==> config.mk <==
export PLATFORM = ihp-sg13g2
export DESIGN_NAME = alu_seq
export DESIGN_NICKNAME = d
export VERILOG_FILES = /design/src/rtl/alu_pkg.sv /design/src/rtl/alu_mul_serial.sv /design/src/rtl/alu_seq.sv
export SDC_FILE = /design/constraint.sdc
export NUM_CORES = 1
export LEC_CHECK = 0
export BUFFER_PORTS_ARGS = -buffer_cell sg13g2_buf_1
export CORE_UTILIZATION = 35
export DETAILED_ROUTE_END_ITERATION = 16
export PLACE_DENSITY = 0.63
export SETUP_SLACK_MARGIN = 0.4
export SLEW_MARGIN = 40
export SYNTH_ARGS = -nofsm -noshare
export SYNTH_HDL_FRONTEND = slang
export SYNTH_SLANG_ARGS = --single-unit
==> constraint.sdc <==
create_clock -name clk -period 1.9 [get_ports clk]
set_input_delay 0 -clock clk [delete_from_list [all_inputs] [get_ports clk]]
set_output_delay 0 -clock clk [all_outputs]
set_load 0.05 [all_outputs]
==> src/rtl/alu_pkg.sv <==
// Shared opcodes, FSM state encoding and flag-vector layout for the sequential ALU.
package alu_pkg;

  localparam logic [3:0] OP_ADD  = 4'd0;
  localparam logic [3:0] OP_SUB  = 4'd1;
  localparam logic [3:0] OP_SHR  = 4'd2;
  localparam logic [3:0] OP_SHL  = 4'd3;
  localparam logic [3:0] OP_NAND = 4'd4;
  localparam logic [3:0] OP_OR   = 4'd5;
  localparam logic [3:0] OP_DIR  = 4'd6;
  localparam logic [3:0] OP_SAR  = 4'd7;
  localparam logic [3:0] OP_MUL  = 4'd8;

  typedef enum logic [1:0] {
    StIdle = 2'd0,
    StBusy = 2'd1,
    StHold = 2'd2
  } alu_state_e;

  // Bit positions inside the packed {z, n, c, v} flag vector
  localparam int unsigned FLAG_Z = 3;
  localparam int unsigned FLAG_N = 2;
  localparam int unsigned FLAG_C = 1;
  localparam int unsigned FLAG_V = 0;
  localparam int unsigned NUM_FLAGS = 4;

endpackage

==> src/rtl/alu_mul_serial.sv <==
// Iterative shift-add multiplier: one multiplier bit per clock, low WIDTH bits of the product.
// done_o is high during the last iteration cycle; prod_o is the value that iteration produces.
module alu_mul_serial #(
  parameter int unsigned WIDTH = 16
) (
  input  logic             clk_i,
  input  logic             rst_i,
  input  logic             start_i,
  input  logic [WIDTH-1:0] a_i,
  input  logic [WIDTH-1:0] b_i,
  output logic             done_o,
  output logic [WIDTH-1:0] prod_o
);

  localparam int unsigned CntW = $clog2(WIDTH) + 1;

  logic [CntW-1:0]  cnt_q, cnt_d;
  logic [WIDTH-1:0] mcand_q, mcand_d;
  logic [WIDTH-1:0] mplier_q, mplier_d;
  logic [WIDTH-1:0] acc_q, acc_d;
  logic [WIDTH-1:0] step_acc;

  // Load operands on start, otherwise consume one multiplier bit while cnt is non-zero.
  always_comb begin
    step_acc = mplier_q[0] ? (acc_q + mcand_q) : acc_q;
    cnt_d    = cnt_q;
    mcand_d  = mcand_q;
    mplier_d = mplier_q;
    acc_d    = acc_q;
    if (start_i) begin
      cnt_d    = CntW'(WIDTH);
      mcand_d  = a_i;
      mplier_d = b_i;
      acc_d    = '0;
    end else if (cnt_q != '0) begin
      cnt_d    = cnt_q - 1'b1;
      mcand_d  = mcand_q << 1;
      mplier_d = mplier_q >> 1;
      acc_d    = step_acc;
    end
  end

  // Iteration state; synchronous reset drops any in-flight product.
  always_ff @(posedge clk_i) begin
    if (rst_i) begin
      cnt_q    <= '0;
      mcand_q  <= '0;
      mplier_q <= '0;
      acc_q    <= '0;
    end else begin
      cnt_q    <= cnt_d;
      mcand_q  <= mcand_d;
      mplier_q <= mplier_d;
      acc_q    <= acc_d;
    end
  end

  assign done_o = (cnt_q == CntW'(1));
  assign prod_o = step_acc;

endmodule

==> src/rtl/alu_seq.sv <==
// Handshaked ALU: single-cycle ops register straight into the output stage, MUL runs on the
// serial multiplier. Output is held until the consumer takes it.
module alu_seq
  import alu_pkg::*;
#(
  parameter int unsigned WIDTH  = 16,
  parameter bit          MUL_EN = 1'b1
) (
  input  logic             clk,
  input  logic             rst,
  input  logic             in_valid,
  output logic             in_ready,
  input  logic [WIDTH-1:0] a,
  input  logic [WIDTH-1:0] b,
  input  logic [3:0]       alu_op,
  output logic             out_valid,
  input  logic             out_ready,
  output logic [WIDTH-1:0] out,
  output logic             z,
  output logic             n,
  output logic             c,
  output logic             v,
  output logic             err
);

  localparam int unsigned ShW = $clog2(WIDTH);

  alu_state_e           state_q, state_d;
  logic [WIDTH-1:0]     out_q, out_d;
  logic [NUM_FLAGS-1:0] flags_q, flags_d;
  logic                 err_q, err_d;

  logic [WIDTH:0]       sum_ext, diff_ext;
  logic [WIDTH-1:0]     res;
  logic                 res_c, res_v, res_err;
  logic [NUM_FLAGS-1:0] res_flags;
  logic                 sh_big;
  logic [ShW-1:0]       sh_amt;
  logic                 is_mul, accept;
  logic                 mul_start, mul_done;
  logic [WIDTH-1:0]     mul_prod;

  assign sum_ext  = {1'b0, a} + {1'b0, b};
  assign diff_ext = {1'b0, a} - {1'b0, b};
  // Shift amounts use all of b; anything >= WIDTH saturates
  assign sh_big   = (b >= WIDTH'(WIDTH));
  assign sh_amt   = b[ShW-1:0];

  // Single-cycle datapath: result plus carry/overflow/illegal for the presented opcode.
  always_comb begin
    res     = '0;
    res_c   = 1'b0;
    res_v   = 1'b0;
    res_err = 1'b0;
    case (alu_op)
      OP_ADD: begin
        res   = sum_ext[WIDTH-1:0];
        res_c = sum_ext[WIDTH];
        res_v = (a[WIDTH-1] == b[WIDTH-1]) && (sum_ext[WIDTH-1] != a[WIDTH-1]);
      end
      OP_SUB: begin
        res   = diff_ext[WIDTH-1:0];
        res_c = diff_ext[WIDTH];
        res_v = (a[WIDTH-1] != b[WIDTH-1]) && (diff_ext[WIDTH-1] != a[WIDTH-1]);
      end
      OP_SHR:  res = sh_big ? '0 : (a >> sh_amt);
      OP_SHL:  res = sh_big ? '0 : (a << sh_amt);
      OP_NAND: res = ~(a & b);
      OP_OR:   res = a | b;
      OP_DIR:  res = a;
      OP_SAR:  res = sh_big ? {WIDTH{a[WIDTH-1]}} : $unsigned($signed(a) >>> sh_amt);
      // Legal MUL goes through the serial unit; this path only matters when it is disabled
      OP_MUL:  res_err = !MUL_EN;
      default: res_err = 1'b1;
    endcase
  end

  // Flags derived from the same result that gets registered; illegal ops report all-zero flags.
  always_comb begin
    res_flags         = '0;
    res_flags[FLAG_Z] = !res_err && (res == '0);
    res_flags[FLAG_N] = res[WIDTH-1];
    res_flags[FLAG_C] = res_c;
    res_flags[FLAG_V] = res_v;
  end

  assign is_mul    = MUL_EN && (alu_op == OP_MUL);
  assign in_ready  = !rst && ((state_q == StIdle) || ((state_q == StHold) && out_ready));
  assign accept    = in_valid && in_ready;
  assign out_valid = (state_q == StHold);

  alu_mul_serial #(
    .WIDTH(WIDTH)
  ) u_mul (
    .clk_i  (clk),
    .rst_i  (rst),
    .start_i(mul_start),
    .a_i    (a),
    .b_i    (b),
    .done_o (mul_done),
    .prod_o (mul_prod)
  );

  // Next-state and output-register update; an accept overrides the HOLD->IDLE retire.
  always_comb begin
    state_d   = state_q;
    out_d     = out_q;
    flags_d   = flags_q;
    err_d     = err_q;
    mul_start = 1'b0;
    case (state_q)
      StIdle: ;
      StBusy: begin
        if (mul_done) begin
          out_d           = mul_prod;
          flags_d         = '0;
          flags_d[FLAG_Z] = (mul_prod == '0);
          flags_d[FLAG_N] = mul_prod[WIDTH-1];
          err_d           = 1'b0;
          state_d         = StHold;
        end
      end
      StHold: begin
        if (out_ready && !in_valid) state_d = StIdle;
      end
      default: state_d = StIdle;
    endcase
    if (accept) begin
      if (is_mul) begin
        mul_start = 1'b1;
        state_d   = StBusy;
      end else begin
        out_d   = res;
        flags_d = res_flags;
        err_d   = res_err;
        state_d = StHold;
      end
    end
  end

  // State and output registers with synchronous active-high reset.
  always_ff @(posedge clk) begin
    if (rst) begin
      state_q <= StIdle;
      out_q   <= '0;
      flags_q <= '0;
      err_q   <= 1'b0;
    end else begin
      state_q <= state_d;
      out_q   <= out_d;
      flags_q <= flags_d;
      err_q   <= err_d;
    end
  end

  assign out = out_q;
  assign z   = flags_q[FLAG_Z];
  assign n   = flags_q[FLAG_N];
  assign c   = flags_q[FLAG_C];
  assign v   = flags_q[FLAG_V];
  assign err = err_q;

endmodule

-- Word level (Yosys, flattened, before mapping)
Cells that the tools add are included.
- input port bits: 40
- logic and storage cells: 90
- flip-flop bits (word level): 76
- output and inout bits: 23
- shift-type cells: 3
- eq/ne operators: 18
- reduce and logical (&&, ||, !) cells: 19
- $lt $le $gt $ge: 1
- $add $sub $neg: 4
- bitwise operators: 3
- mux-type cells: 33
- operator list (cell ; count):
    16-bit 2-to-1 mux ; 12
    16-bit case mux with 8 select lines ; 1
    16-bit zero test ; 2
    16-bit by 16-bit adder with 17-bit output ; 1
    16-bit by 16-bit subtractor with 17-bit output ; 1
    16-bit adder ; 1
    16-bit bitwise AND ; 1
    4-bit by 3-bit equality test with 1-bit output, second input constant ; 4
    16-bit by 5-bit >= comparator with 1-bit output, second input constant ; 1
    4-bit 2-to-1 mux ; 4
    16-bit NOT ; 1
    16-bit bitwise OR ; 1
    16-bit by 4-bit << shifter with 16-bit output ; 1
    16-bit by 4-bit >> shifter with 16-bit output ; 1
    16-bit by 4-bit >>> shifter with 16-bit output ; 1
    5-bit 2-to-1 mux ; 2
    9-bit OR reduction ; 1
    4-bit by 2-bit equality test with 1-bit output, second input constant ; 2
    2-bit 2-to-1 mux ; 4
    1-bit logical AND ; 7
    1-bit 2-to-1 mux ; 7
    2-bit case mux with 3 select lines ; 1
    5-bit by 1-bit equality test with 1-bit output, second input constant ; 1
    5-bit nonzero test ; 1
    18 further kinds ; 22

-- Depth between registers and ports, before layout
Gate-level depths: netlist of run 1.
- depth after elaboration: 7
- mapped depth: 15
- gate-level depth less buffers: 12

-- Hierarchy
A second synthesis of run 1 with hierarchy kept.
- cells, all modules: 1365
- area, all modules: 16781.5 sq um
- modules (own cells, without submodules) (module ; area an instance (sq um) ; seq. area each (sq um) ; instances ; cells an instance):
    alu_seq ; 10123.0 ; 1126.7 ; 1 ; 871
    alu_mul_serial ; 6658.6 ; 2596.4 ; 1 ; 494

-- Worst setup path after synthesis of run 1
Ideal clock, no wire load.
- path kind: register -> register
- from: reg state_q[1]
- to: reg flags_q[3]
- slack: -0.271 ns
- path buffers: 1
- stages on the path, launching flop included: 14
- data required time: 1.779 ns
- setup time: 0.121 ns
- period minus slack after synthesis: 2.171 ns
- arrival time: 2.050 ns
- cells stage by stage: dfrbpq_1 nor2b_1 nor3_1 nand2_1 buf_1 nor2_1 and4_1 nand4_1 or4_1 nor4_1 nand2b_1 nor4_1 nand4_1 nand3_1
- cells in the longest elaborated chain, start to end: 6
- elaborated cells on any way between the ends: 10
- classes of those cells: eq/ne (2); mux (3); reduce/logical (5)
- ends and longest elaborated chain (what ; RTL line ; source):
    start, declared ; alu_seq.sv:28 ; alu_state_e state_q, state_d;
    start signal, assigned ; alu_seq.sv:144 ; state_q <= StIdle;
    start signal, assigned ; alu_seq.sv:149 ; state_q <= state_d;
    2-bit equality test ; alu_seq.sv:88 ; assign in_ready = !rst && ((state_q == StIdle) || ((state_q == StHold) && out_ready));
    1-bit logical AND ; alu_seq.sv:88 ;
    1-bit logical OR * ; alu_seq.sv:88 ;
    1-bit logical AND * ; alu_seq.sv:88 ;
    named net in_ready ; alu_seq.sv:12 ; output logic in_ready,
    1-bit logical AND * ; alu_seq.sv:89 ; assign accept = in_valid && in_ready;
    4-bit 2-to-1 mux * ; alu_seq.sv:128 ; if (accept) begin
    end signal, assigned ; alu_seq.sv:151 ; flags_q <= flags_d;
    end, declared ; alu_seq.sv:30 ; logic [NUM_FLAGS-1:0] flags_q, flags_d;
The timed path passes the listed nets; every way through them passes the cells marked *.
A chain may end at the register's enable or synchronous reset.

-- Worst setup path in the final report of run 1
- from: reg u_mul.acc_q[0]
- to: reg flags_q[3]
- cells in the longest elaborated chain, start to end: 7
- ends and longest elaborated chain (what ; RTL line ; source):
    start, declared ; alu_mul_serial.sv:20 ; logic [WIDTH-1:0] acc_q, acc_d;
    start signal, assigned ; alu_mul_serial.sv:49 ; acc_q <= '0;
    start signal, assigned ; alu_mul_serial.sv:54 ; acc_q <= acc_d;
    16-bit adder ; alu_mul_serial.sv:25 ; step_acc = mplier_q[0] ? (acc_q + mcand_q) : acc_q;
    16-bit 2-to-1 mux * ; alu_mul_serial.sv:25 ;
    16-bit zero test * ; alu_seq.sv:117 ; flags_d[FLAG_Z] = (mul_prod == '0);
    4-bit 2-to-1 mux * ; alu_seq.sv:114 ; if (mul_done) begin
    4-bit 2-to-1 mux * ; alu_seq.sv:111 ; case (state_q)
    4-bit 2-to-1 mux ; alu_seq.sv:129 ; if (is_mul) begin
    4-bit 2-to-1 mux * ; alu_seq.sv:128 ;
Every way passes the cells marked *; elsewhere a longest branch is shown, timed or not.

==> results of run 1 <==
## path summary, 6_finish.rpt
kind | start | endpoint | cells past startpoint | slack [ps]
hold reg to reg | out[5] | out[5] | 2 | 300
setup / recovery | u_mul.acc_q[0] | flags_q[3] | 15 | -210
hold / removal | b[8] | u_mul.mplier_q[8] | 4 | 30
setup reg to reg | u_mul.acc_q[0] | flags_q[3] | 15 | -210
## power groups by stage
stage	Combinational, mW	Sequential [mW]	Clock, mW
floorplan	1.33	2.37	0
global placement	1.91	2.39	0
detailed placement	1.93	2.39	0
CTS	2.01	2.37	1.86
global route	2.25	2.39	1.93
finish	2.10	2.37	1.83
## layer usage
layer   vias up  routed length [um]  global-route usage
Metal5        -                   5                   0
Metal4        2                2650             0.00196
Metal3      455               20700               0.157
Metal2     4927               23500               0.247
Metal1     5413                   -                   -
## critical path, cell delays in order, from the launching register on
cell and delay [ps]:
sg13g2_dfrbpq_2 190, sg13g2_a22oi_1 80, sg13g2_o21ai_1 160, sg13g2_buf_1 130, sg13g2_buf_8 90, sg13g2_nand2_2 40, sg13g2_xor2_1 100, sg13g2_nand2b_1 100
sg13g2_xnor2_1 120, sg13g2_nor4_1 170, sg13g2_buf_2 120, sg13g2_nand4_1 120, sg13g2_or3_1 180, sg13g2_or4_1 170, sg13g2_or4_1 180, sg13g2_nand3_1 40
## synth_stat cells (37+ instances only)
master / instances / area share
sg13g2_a21oi_1: 79 / 0.045
sg13g2_a221oi_1: 49 / 0.044
sg13g2_a22oi_1: 37 / 0.025
sg13g2_buf_1: 124 / 0.056
sg13g2_dfrbpq_1: 76 / 0.23
sg13g2_inv_1: 38 / 0.013
sg13g2_mux2_1: 57 / 0.065
sg13g2_nand2_1: 105 / 0.048
sg13g2_nand2b_1: 50 / 0.028
sg13g2_nand3_1: 42 / 0.024
sg13g2_nor2_1: 176 / 0.080
sg13g2_nor3_1: 65 / 0.037
sg13g2_o21ai_1: 81 / 0.046
sg13g2_xnor2_1: 48 / 0.043
## state kept, by name, summed over array words and instances, names as in the netlist
signal and flops:
out 16, u_mul.acc_q 16, state_q 2, u_mul.cnt_q 5
flags_q 4, u_mul.mcand_q 16, err 1, u_mul.mplier_q 16
## metrics by stage
| stage | TNS, ps | hold WS, ps | utilization | power (mW) |
|---|---|---|---|---|
| 5_1_grt | -2930 | 28.6 | 0.463 | 6.57 |
| 3_3_place_gp | -900 | 226 | 0.426 | 4.30 |
| 6_report | -1210 | 31.2 | 0.463 | 6.30 |
| 4_1_cts | -671 | 8.28 | 0.457 | 6.24 |
| 2_1_floorplan | 0 | 140 | - | 3.71 |
| 3_5_place_dp | -1400 | 228 | 0.426 | 4.32 |
## cells by family (layout without fill, tap and decap cells)
group           count (synthesis)  in the layout  synth area share
simple gates                  594            594             0.321
compound gates                266            266             0.176
buf+inv                       186            576            0.0865
mux                            81             81             0.122
flops                          76             76             0.232
xor+xnor                       69             69            0.0625
other cells                     1             76          0.000453
## what timing repair did
item,CTS,global route
cloned,0,0
gates resized for setup,59,40
hold endpoints to repair,6,0
setup endpoints to repair,44,62
setup buffers,26,12
pin swaps,52,34
hold buffers,6,0
## layout make-up
| class | count | area, um^2 | share of cell area |
|---|---|---|---|
| repair buffers | 516 | 4570 | 0.218 |
| clock buffers | 17 | 749 | 0.0358 |
| inverters | 39 | 214 | 0.0102 |
| tie cells | 76 | 552 | 0.0263 |
| flip-flops and latches | 76 | 3730 | 0.178 |
| clock inverters | 4 | 21.8 | 0.00104 |
| multi-input cells | 1010 | 11100 | 0.531 |
==> impl_metrics.prom, run 1 <==
# TYPE chip_impl_metric gauge
chip_impl_metric{name="finalSetupViolCount",unit=""} 10
chip_impl_metric{name="slew_viol_final",unit=""} 0
chip_impl_metric{name="detailedRoute.firstPassIterationCount",unit=""} 4
chip_impl_metric{name="finalNonFillerCells",unit=""} 1738
chip_impl_metric{name="postSynthRegisterBits",unit=""} 76
chip_impl_metric{name="final_period_minus_worst_setup_slack",unit="ps"} 2110
chip_impl_metric{name="initial_core_util",unit=""} 0.354
chip_impl_metric{name="grt_pass1_vias",unit=""} 10500
chip_impl_metric{name="track_usage",unit=""} 0.0992
chip_impl_metric{name="worstSkewPairLatency",unit="ps"} 300
chip_impl_metric{name="cellLeakagePower",unit="nW"} 1610
chip_impl_info{name="crit_path_start_kind",value="flip-flop"} 1
chip_impl_metric{name="globalRouteOverflowTotal",unit=""} 0
chip_impl_metric{name="cts_htree_levels",unit=""} 4
chip_impl_metric{name="first_pass_grt_wire_length",unit="um"} 71200
chip_impl_metric{name="num_tap_cells",unit=""} 0
chip_impl_info{name="run_status",value="complete, but fails checks"} 1
chip_impl_metric{name="drv_fanout",unit=""} 1
chip_impl_metric{name="dp_worst_setup_slack",unit="ps"} -278
chip_impl_metric{name="pin_count_of_the_biggest_net_entering_global_routing",unit=""} 17
chip_impl_metric{name="die-area",unit="um^2"} 62000
chip_impl_info{name="final_common_cell",value="sg13g2_buf_1"} 1
chip_impl_metric{name="p_int",unit="mW"} 4.53
chip_impl_info{name="critPathCaptureType",value="flip-flop"} 1
chip_impl_metric{name="cp.required",unit="ps"} 2080
chip_impl_metric{name="first_iter_violations",unit=""} 687
chip_impl_metric{name="synthToLayoutAreaGrowth",unit="%"} 30.7
chip_impl_info{name="critPathKind",value="reg2reg"} 1
chip_impl_info{name="violated_checks",value="max-fanout violations, negative setup slack"} 1
chip_impl_metric{name="final_cell_area",unit="um^2"} 21000
chip_impl_metric{name="diodes",unit=""} 0
chip_impl_info{name="synthFlopType",value="sg13g2_dfrbpq_1"} 1
chip_impl_metric{name="clock_sink_count",unit=""} 76
chip_impl_info{name="holdCritPathClass",value="in2reg"} 1
chip_impl_metric{name="post_drt_wl_per_cell",unit="um"} 26.9
chip_impl_metric{name="worstMarginPinSlew",unit="ps"} 342
chip_impl_metric{name="fmax",unit="MHz"} 473
chip_impl_info{name="rsz0062_at_grt",value="yes"} 1
chip_impl_metric{name="gp_congestion",unit=""} 0.574
chip_impl_metric{name="final_period_utilization",unit=""} 1.11
chip_impl_metric{name="worstPathArrival",unit="ps"} 2290
chip_impl_info{name="commonest_non_fill_non_tap_cells_in_the_layout",value="403 x sg13g2_buf_1, 160 x sg13g2_nor2_1, 97 x sg13g2_nand2_1, 81 x sg13g2_o21ai_1, 76 x sg13g2_tiehi"} 1
chip_impl_metric{name="ant_nets",unit=""} 0
chip_impl_metric{name="place_inst",unit=""} 1673
chip_impl_metric{name="cts.path.max_buffers",unit=""} 2
chip_impl_metric{name="design.core.area",unit="um^2"} 45200
chip_impl_metric{name="cell_rows",unit=""} 56
chip_impl_metric{name="powerDensity",unit="nW/um^2"} 301
chip_impl_metric{name="power_switching_share",unit=""} 0.281
chip_impl_metric{name="synth-warning-count",unit=""} 1
chip_impl_metric{name="synthesis.area_per_instance",unit="um^2"} 12.6
chip_impl_metric{name="numPortBuffers",unit=""} 62
chip_impl_metric{name="grt_antenna_before_repair",unit=""} 0
chip_impl_metric{name="synth-seq-area-share",unit=""} 0.232
chip_impl_info{name="clock_tree.root_cell",value="sg13g2_buf_8"} 1
chip_impl_metric{name="routed-via-count",unit=""} 10800
chip_impl_metric{name="cp_max_fo",unit=""} 3
chip_impl_metric{name="num-fill-cells",unit=""} 2833
chip_impl_metric{name="comb_pwr_share",unit=""} 0.333
chip_impl_metric{name="dieHeight",unit="um"} 249
chip_impl_metric{name="cts_made_buffers",unit=""} 17
chip_impl_metric{name="postLayoutSetupSlackWorst",unit="ps"} -212
chip_impl_metric{name="maxCapViolCount",unit=""} 0
chip_impl_info{name="tritoncts",value="done"} 1
chip_impl_metric{name="peakVddDrop",unit="mV"} 10.2
chip_impl_metric{name="dpl.hpwl",unit="um"} 38500
chip_impl_metric{name="die_width",unit="um"} 249
chip_impl_metric{name="power_frac_seq",unit=""} 0.377
chip_impl_metric{name="report.final.hold_viol_count",unit=""} 0
chip_impl_metric{name="vias_per_cell",unit=""} 6.21
chip_impl_metric{name="syn-instance-count",unit=""} 1273
chip_impl_metric{name="synth.cell_area",unit="um^2"} 16000
chip_impl_metric{name="slew_headroom",unit=""} 0.864
chip_impl_metric{name="netSwitchingPower",unit="mW"} 1.77
chip_impl_metric{name="detail_route.wirelength",unit="um"} 46800
chip_impl_metric{name="post_dp_cell_area",unit="um^2"} 19300
chip_impl_metric{name="post_route_cells_drive_above_1_share",unit=""} 0.102
chip_impl_metric{name="route.detailed.drc",unit=""} 0
chip_impl_metric{name="post_synth_num_cell_types",unit=""} 34
chip_impl_metric{name="power_frac_clock",unit=""} 0.291
chip_impl_metric{name="layout.nets",unit=""} 1776
chip_impl_metric{name="top_level_ports",unit=""} 63
chip_impl_metric{name="fin_worst_skew",unit="ps"} 4.51
chip_impl_metric{name="clock_slew_at_the_register_clock_pins_of_the_worst_setup_and_hold_paths",unit="ps"} 30
Power figures use the tool's default switching activity.
==> run 2: changes to the inputs <==
--- a/config.mk
+++ b/config.mk
@@ -6,9 +6,11 @@
 export NUM_CORES = 1
 export LEC_CHECK = 0
 export BUFFER_PORTS_ARGS = -buffer_cell sg13g2_buf_1
+export CELL_PAD_IN_SITES_DETAIL_PLACEMENT = 0
+export CELL_PAD_IN_SITES_GLOBAL_PLACEMENT = 1
 export CORE_UTILIZATION = 35
 export DETAILED_ROUTE_END_ITERATION = 16
-export PLACE_DENSITY = 0.63
+export PLACE_DENSITY = 0.76
 export SETUP_SLACK_MARGIN = 0.4
 export SLEW_MARGIN = 40
 export SYNTH_ARGS = -nofsm -noshare
==> run 2 against run 1 <==
Against the previous run: final cell count is 0.12% higher; largest power group unchanged; critical path depth is 2 higher; the run still ends with max-fanout violations, negative setup slack unresolved; worst setup slack worse by 74 ps; maximum frequency shrank 3.4%.
==> impl_metrics.prom, run 2 (synthesis gave the netlist of run 1 again) <==
# TYPE chip_impl_metric gauge
chip_impl_info{name="critPathCaptureType",value="flip-flop"} 1
chip_impl_info{name="tritoncts",value="done"} 1
chip_impl_metric{name="first_iter_violations",unit=""} 879
chip_impl_metric{name="comb_pwr_share",unit=""} 0.333
chip_impl_metric{name="initial_core_util",unit=""} 0.354
chip_impl_metric{name="top_level_ports",unit=""} 63
chip_impl_metric{name="cts_htree_levels",unit=""} 4
chip_impl_metric{name="netSwitchingPower",unit="mW"} 1.74
chip_impl_info{name="violated_checks",value="max-fanout violations, negative setup slack"} 1
chip_impl_metric{name="design.core.area",unit="um^2"} 45200
chip_impl_metric{name="routed-via-count",unit=""} 10700
chip_impl_metric{name="dieHeight",unit="um"} 249
chip_impl_metric{name="postLayoutSetupSlackWorst",unit="ps"} -286
chip_impl_metric{name="grt_antenna_before_repair",unit=""} 0
chip_impl_info{name="crit_chain",value="a22oi_1 > o21ai_1 > a21oi_1 > buf_4 > buf_1 > buf_4 > a221oi_1 > o21ai_1 > buf_1 > buf_1 > xnor2_1 > nor2b_1 > xnor2_1 > nand2_1 > or4_1 > or4_1 > nand3_1"} 1
chip_impl_metric{name="cp_max_fo",unit=""} 4
chip_impl_metric{name="clock_sink_count",unit=""} 76
chip_impl_metric{name="dr_wl_metal4",unit="um"} 3130
chip_impl_metric{name="detailedRoute.firstPassIterationCount",unit=""} 8
chip_impl_metric{name="cell_rows",unit=""} 56
chip_impl_info{name="regToRegEndpoint",value="flags_q[3]"} 1
chip_impl_metric{name="worstMarginPinSlew",unit="ps"} 332
chip_impl_metric{name="r2r.worst_path.cells",unit=""} 17
chip_impl_metric{name="worstPathBufferInverterCount",unit=""} 5
chip_impl_info{name="whs_endpoint",value="out[8]"} 1
chip_impl_metric{name="die-area",unit="um^2"} 62000
chip_impl_metric{name="post_route_cells_drive_above_1_share",unit=""} 0.101
chip_impl_metric{name="pin_count_of_the_biggest_net_entering_global_routing",unit=""} 17
chip_impl_metric{name="cellLeakagePower",unit="nW"} 1600
chip_impl_metric{name="worstPathArrival",unit="ps"} 2370
chip_impl_info{name="rsz0062_at_grt",value="yes"} 1
chip_impl_info{name="cp_common_cell",value="sg13g2_buf_1"} 1
chip_impl_metric{name="power_frac_clock",unit=""} 0.289
chip_impl_metric{name="first_pass_grt_wire_length",unit="um"} 70900
chip_impl_metric{name="fmax",unit="MHz"} 457
chip_impl_metric{name="hold_path_depth",unit=""} 3
chip_impl_info{name="final_common_cell",value="sg13g2_buf_1"} 1
chip_impl_metric{name="cp.required",unit="ps"} 2080
chip_impl_metric{name="power_switching_share",unit=""} 0.277
chip_impl_metric{name="worstSkewPairLatency",unit="ps"} 310
chip_impl_metric{name="report.final.hold_viol_count",unit=""} 0
chip_impl_info{name="run_status",value="complete, but fails checks"} 1
chip_impl_metric{name="final_period_utilization",unit=""} 1.15
chip_impl_metric{name="gp_congestion",unit=""} 0.550
chip_impl_metric{name="track_usage",unit=""} 0.0987
chip_impl_metric{name="p_int",unit="mW"} 4.54
chip_impl_metric{name="fin_worst_skew",unit="ps"} 23.1
chip_impl_metric{name="power_frac_seq",unit=""} 0.378
chip_impl_metric{name="diodes",unit=""} 0
chip_impl_metric{name="slew_viol_final",unit=""} 0
chip_impl_info{name="holdCritPathClass",value="in2reg"} 1
chip_impl_metric{name="finalCoreUtilization",unit=""} 0.464
chip_impl_metric{name="post_drt_wl_per_cell",unit="um"} 26.6
chip_impl_info{name="crit-reg2reg-launch",value="u_mul.mcand_q[1]"} 1
chip_impl_metric{name="powerDensity",unit="nW/um^2"} 300
chip_impl_info{name="cp_slowest_cell",value="sg13g2_dfrbpq_2"} 1
chip_impl_metric{name="grt_pass1_vias",unit=""} 10600
chip_impl_metric{name="metal3_wirelength",unit="um"} 20100
chip_impl_metric{name="worst-r2r-setup-slack",unit="ps"} -290
chip_impl_metric{name="power",unit="mW"} 6.28
chip_impl_metric{name="globalRouteOverflowTotal",unit=""} 0
chip_impl_metric{name="dpl.hpwl",unit="um"} 38300
chip_impl_metric{name="crit_path_max_incr_delay",unit="ps"} 200
chip_impl_metric{name="final_period_minus_worst_setup_slack",unit="ps"} 2190
chip_impl_metric{name="fin_setup_tns",unit="ps"} -1880
chip_impl_metric{name="final_cell_area",unit="um^2"} 21000
chip_impl_metric{name="post_dp_cell_area",unit="um^2"} 19100
chip_impl_metric{name="drv_fanout",unit=""} 1
chip_impl_metric{name="wl_metal2",unit="um"} 23100
chip_impl_metric{name="detail_route.wirelength",unit="um"} 46300
chip_impl_metric{name="peakVddDrop",unit="mV"} 5.52
chip_impl_metric{name="synthToLayoutAreaGrowth",unit="%"} 30.9
chip_impl_info{name="hold_path_startpoint",value="rst"} 1
chip_impl_metric{name="vias_per_cell",unit=""} 6.17
chip_impl_metric{name="layout.nets",unit=""} 1778
chip_impl_info{name="top_delay_family_on_crit_path",value="compound AO/OA/AOI/OAI gates"} 1
chip_impl_info{name="critPathKind",value="reg2reg"} 1
chip_impl_metric{name="cts_made_buffers",unit=""} 17
chip_impl_info{name="crit_path_start_kind",value="flip-flop"} 1
chip_impl_info{name="commonest_non_fill_non_tap_cells_in_the_layout",value="401 x sg13g2_buf_1, 163 x sg13g2_nor2_1, 99 x sg13g2_nand2_1, 81 x sg13g2_o21ai_1, 77 x sg13g2_buf_2"} 1
chip_impl_metric{name="maxCapViolCount",unit=""} 0
chip_impl_metric{name="num-fill-cells",unit=""} 2892
chip_impl_metric{name="route.detailed.drc",unit=""} 0
chip_impl_metric{name="die_width",unit="um"} 249
chip_impl_metric{name="slew_headroom",unit=""} 0.868
chip_impl_info{name="clock_tree.root_cell",value="sg13g2_buf_8"} 1
chip_impl_metric{name="numPortBuffers",unit=""} 62
chip_impl_metric{name="clock_slew_at_the_register_clock_pins_of_the_worst_setup_and_hold_paths",unit="ps"} 30
chip_impl_metric{name="cts.path.max_buffers",unit=""} 2
chip_impl_metric{name="num_tap_cells",unit=""} 0
chip_impl_metric{name="hold_ws",unit="ps"} 44.9
chip_impl_metric{name="finalSetupViolCount",unit=""} 13
chip_impl_metric{name="ant_nets",unit=""} 0
## run 2: cell types whose count changed in the layout (fill, tap and decap cells not counted), sizes merged
cell / previous run / this run
buf: 527 / 531
dlygate4sd3: 6 / 4
## run 2: routing by layer
layer	GRT usage	up-vias
Metal5	0	-
Metal1	-	5425
Metal4	0.00393	2
Metal2	0.245	4858
Metal3	0.155	445
## run 2: how the worst max path moves through the flow
stage                           startpoint    endpoint  slack, ps  cells after the start
after floorplan           u_mul.mcand_q[0]  flags_q[3]         20                     15
after global placement                b[1]  flags_q[3]       -350                     13
after detailed placement              b[9]  flags_q[3]       -370                     15
after CTS                   u_mul.acc_q[1]  flags_q[2]       -140                     12
after global routing      u_mul.mcand_q[0]     out[15]       -360                     13
final                     u_mul.mcand_q[1]  flags_q[3]       -290                     17
## run 2: final cells by class
type | count | area (um^2) | area share
inverters | 39 | 214 | 0.0102
clock inverters | 4 | 21.8 | 0.00104
clock buffers | 17 | 749 | 0.0357
flip-flops and latches | 76 | 3730 | 0.178
tie cells | 76 | 552 | 0.0263
multi-input cells | 1010 | 11100 | 0.530
repair buffers | 518 | 4590 | 0.219
## run 2: power by group through the flow
stage / Combinational, mW / Sequential (mW) / Clock, mW
3_5_place_dp: 1.92 / 2.39 / 0
5_1_grt: 2.28 / 2.38 / 1.94
4_1_cts: 1.99 / 2.37 / 1.86
3_3_place_gp: 1.90 / 2.39 / 0
2_1_floorplan: 1.33 / 2.37 / 0
6_report: 2.09 / 2.37 / 1.82
## run 2: timing repair
| action | in CTS | in global routing |
|---|---|---|
| gates resized for setup | 59 | 43 |
| hold buffers | 4 | 0 |
| setup buffers | 27 | 21 |
| hold endpoints to repair | 4 | 0 |
| endpoints found under the setup margin | 39 | 45 |
| pin swaps | 36 | 46 |
## run 2: worst reg2reg max path, stage by stage (launching register included)
cell	delay (ps)
sg13g2_dfrbpq_2	200
sg13g2_a22oi_1	80
sg13g2_o21ai_1	190
sg13g2_a21oi_1	120
sg13g2_buf_4	100
sg13g2_buf_1	70
sg13g2_buf_4	80
sg13g2_a221oi_1	150
sg13g2_o21ai_1	130
sg13g2_buf_1	100
sg13g2_buf_1	70
sg13g2_xnor2_1	110
sg13g2_nor2b_1	90
sg13g2_xnor2_1	120
sg13g2_nand2_1	80
sg13g2_or4_1	180
sg13g2_or4_1	190
sg13g2_nand3_1	40
## run 2: through the flow
stage,worst slack (ps),cells
finish,-286,1740
global route,-359,1740
CTS,-137,1719
detailed placement,-373,1667
global placement,-352,1667
floorplan,23.9,1348
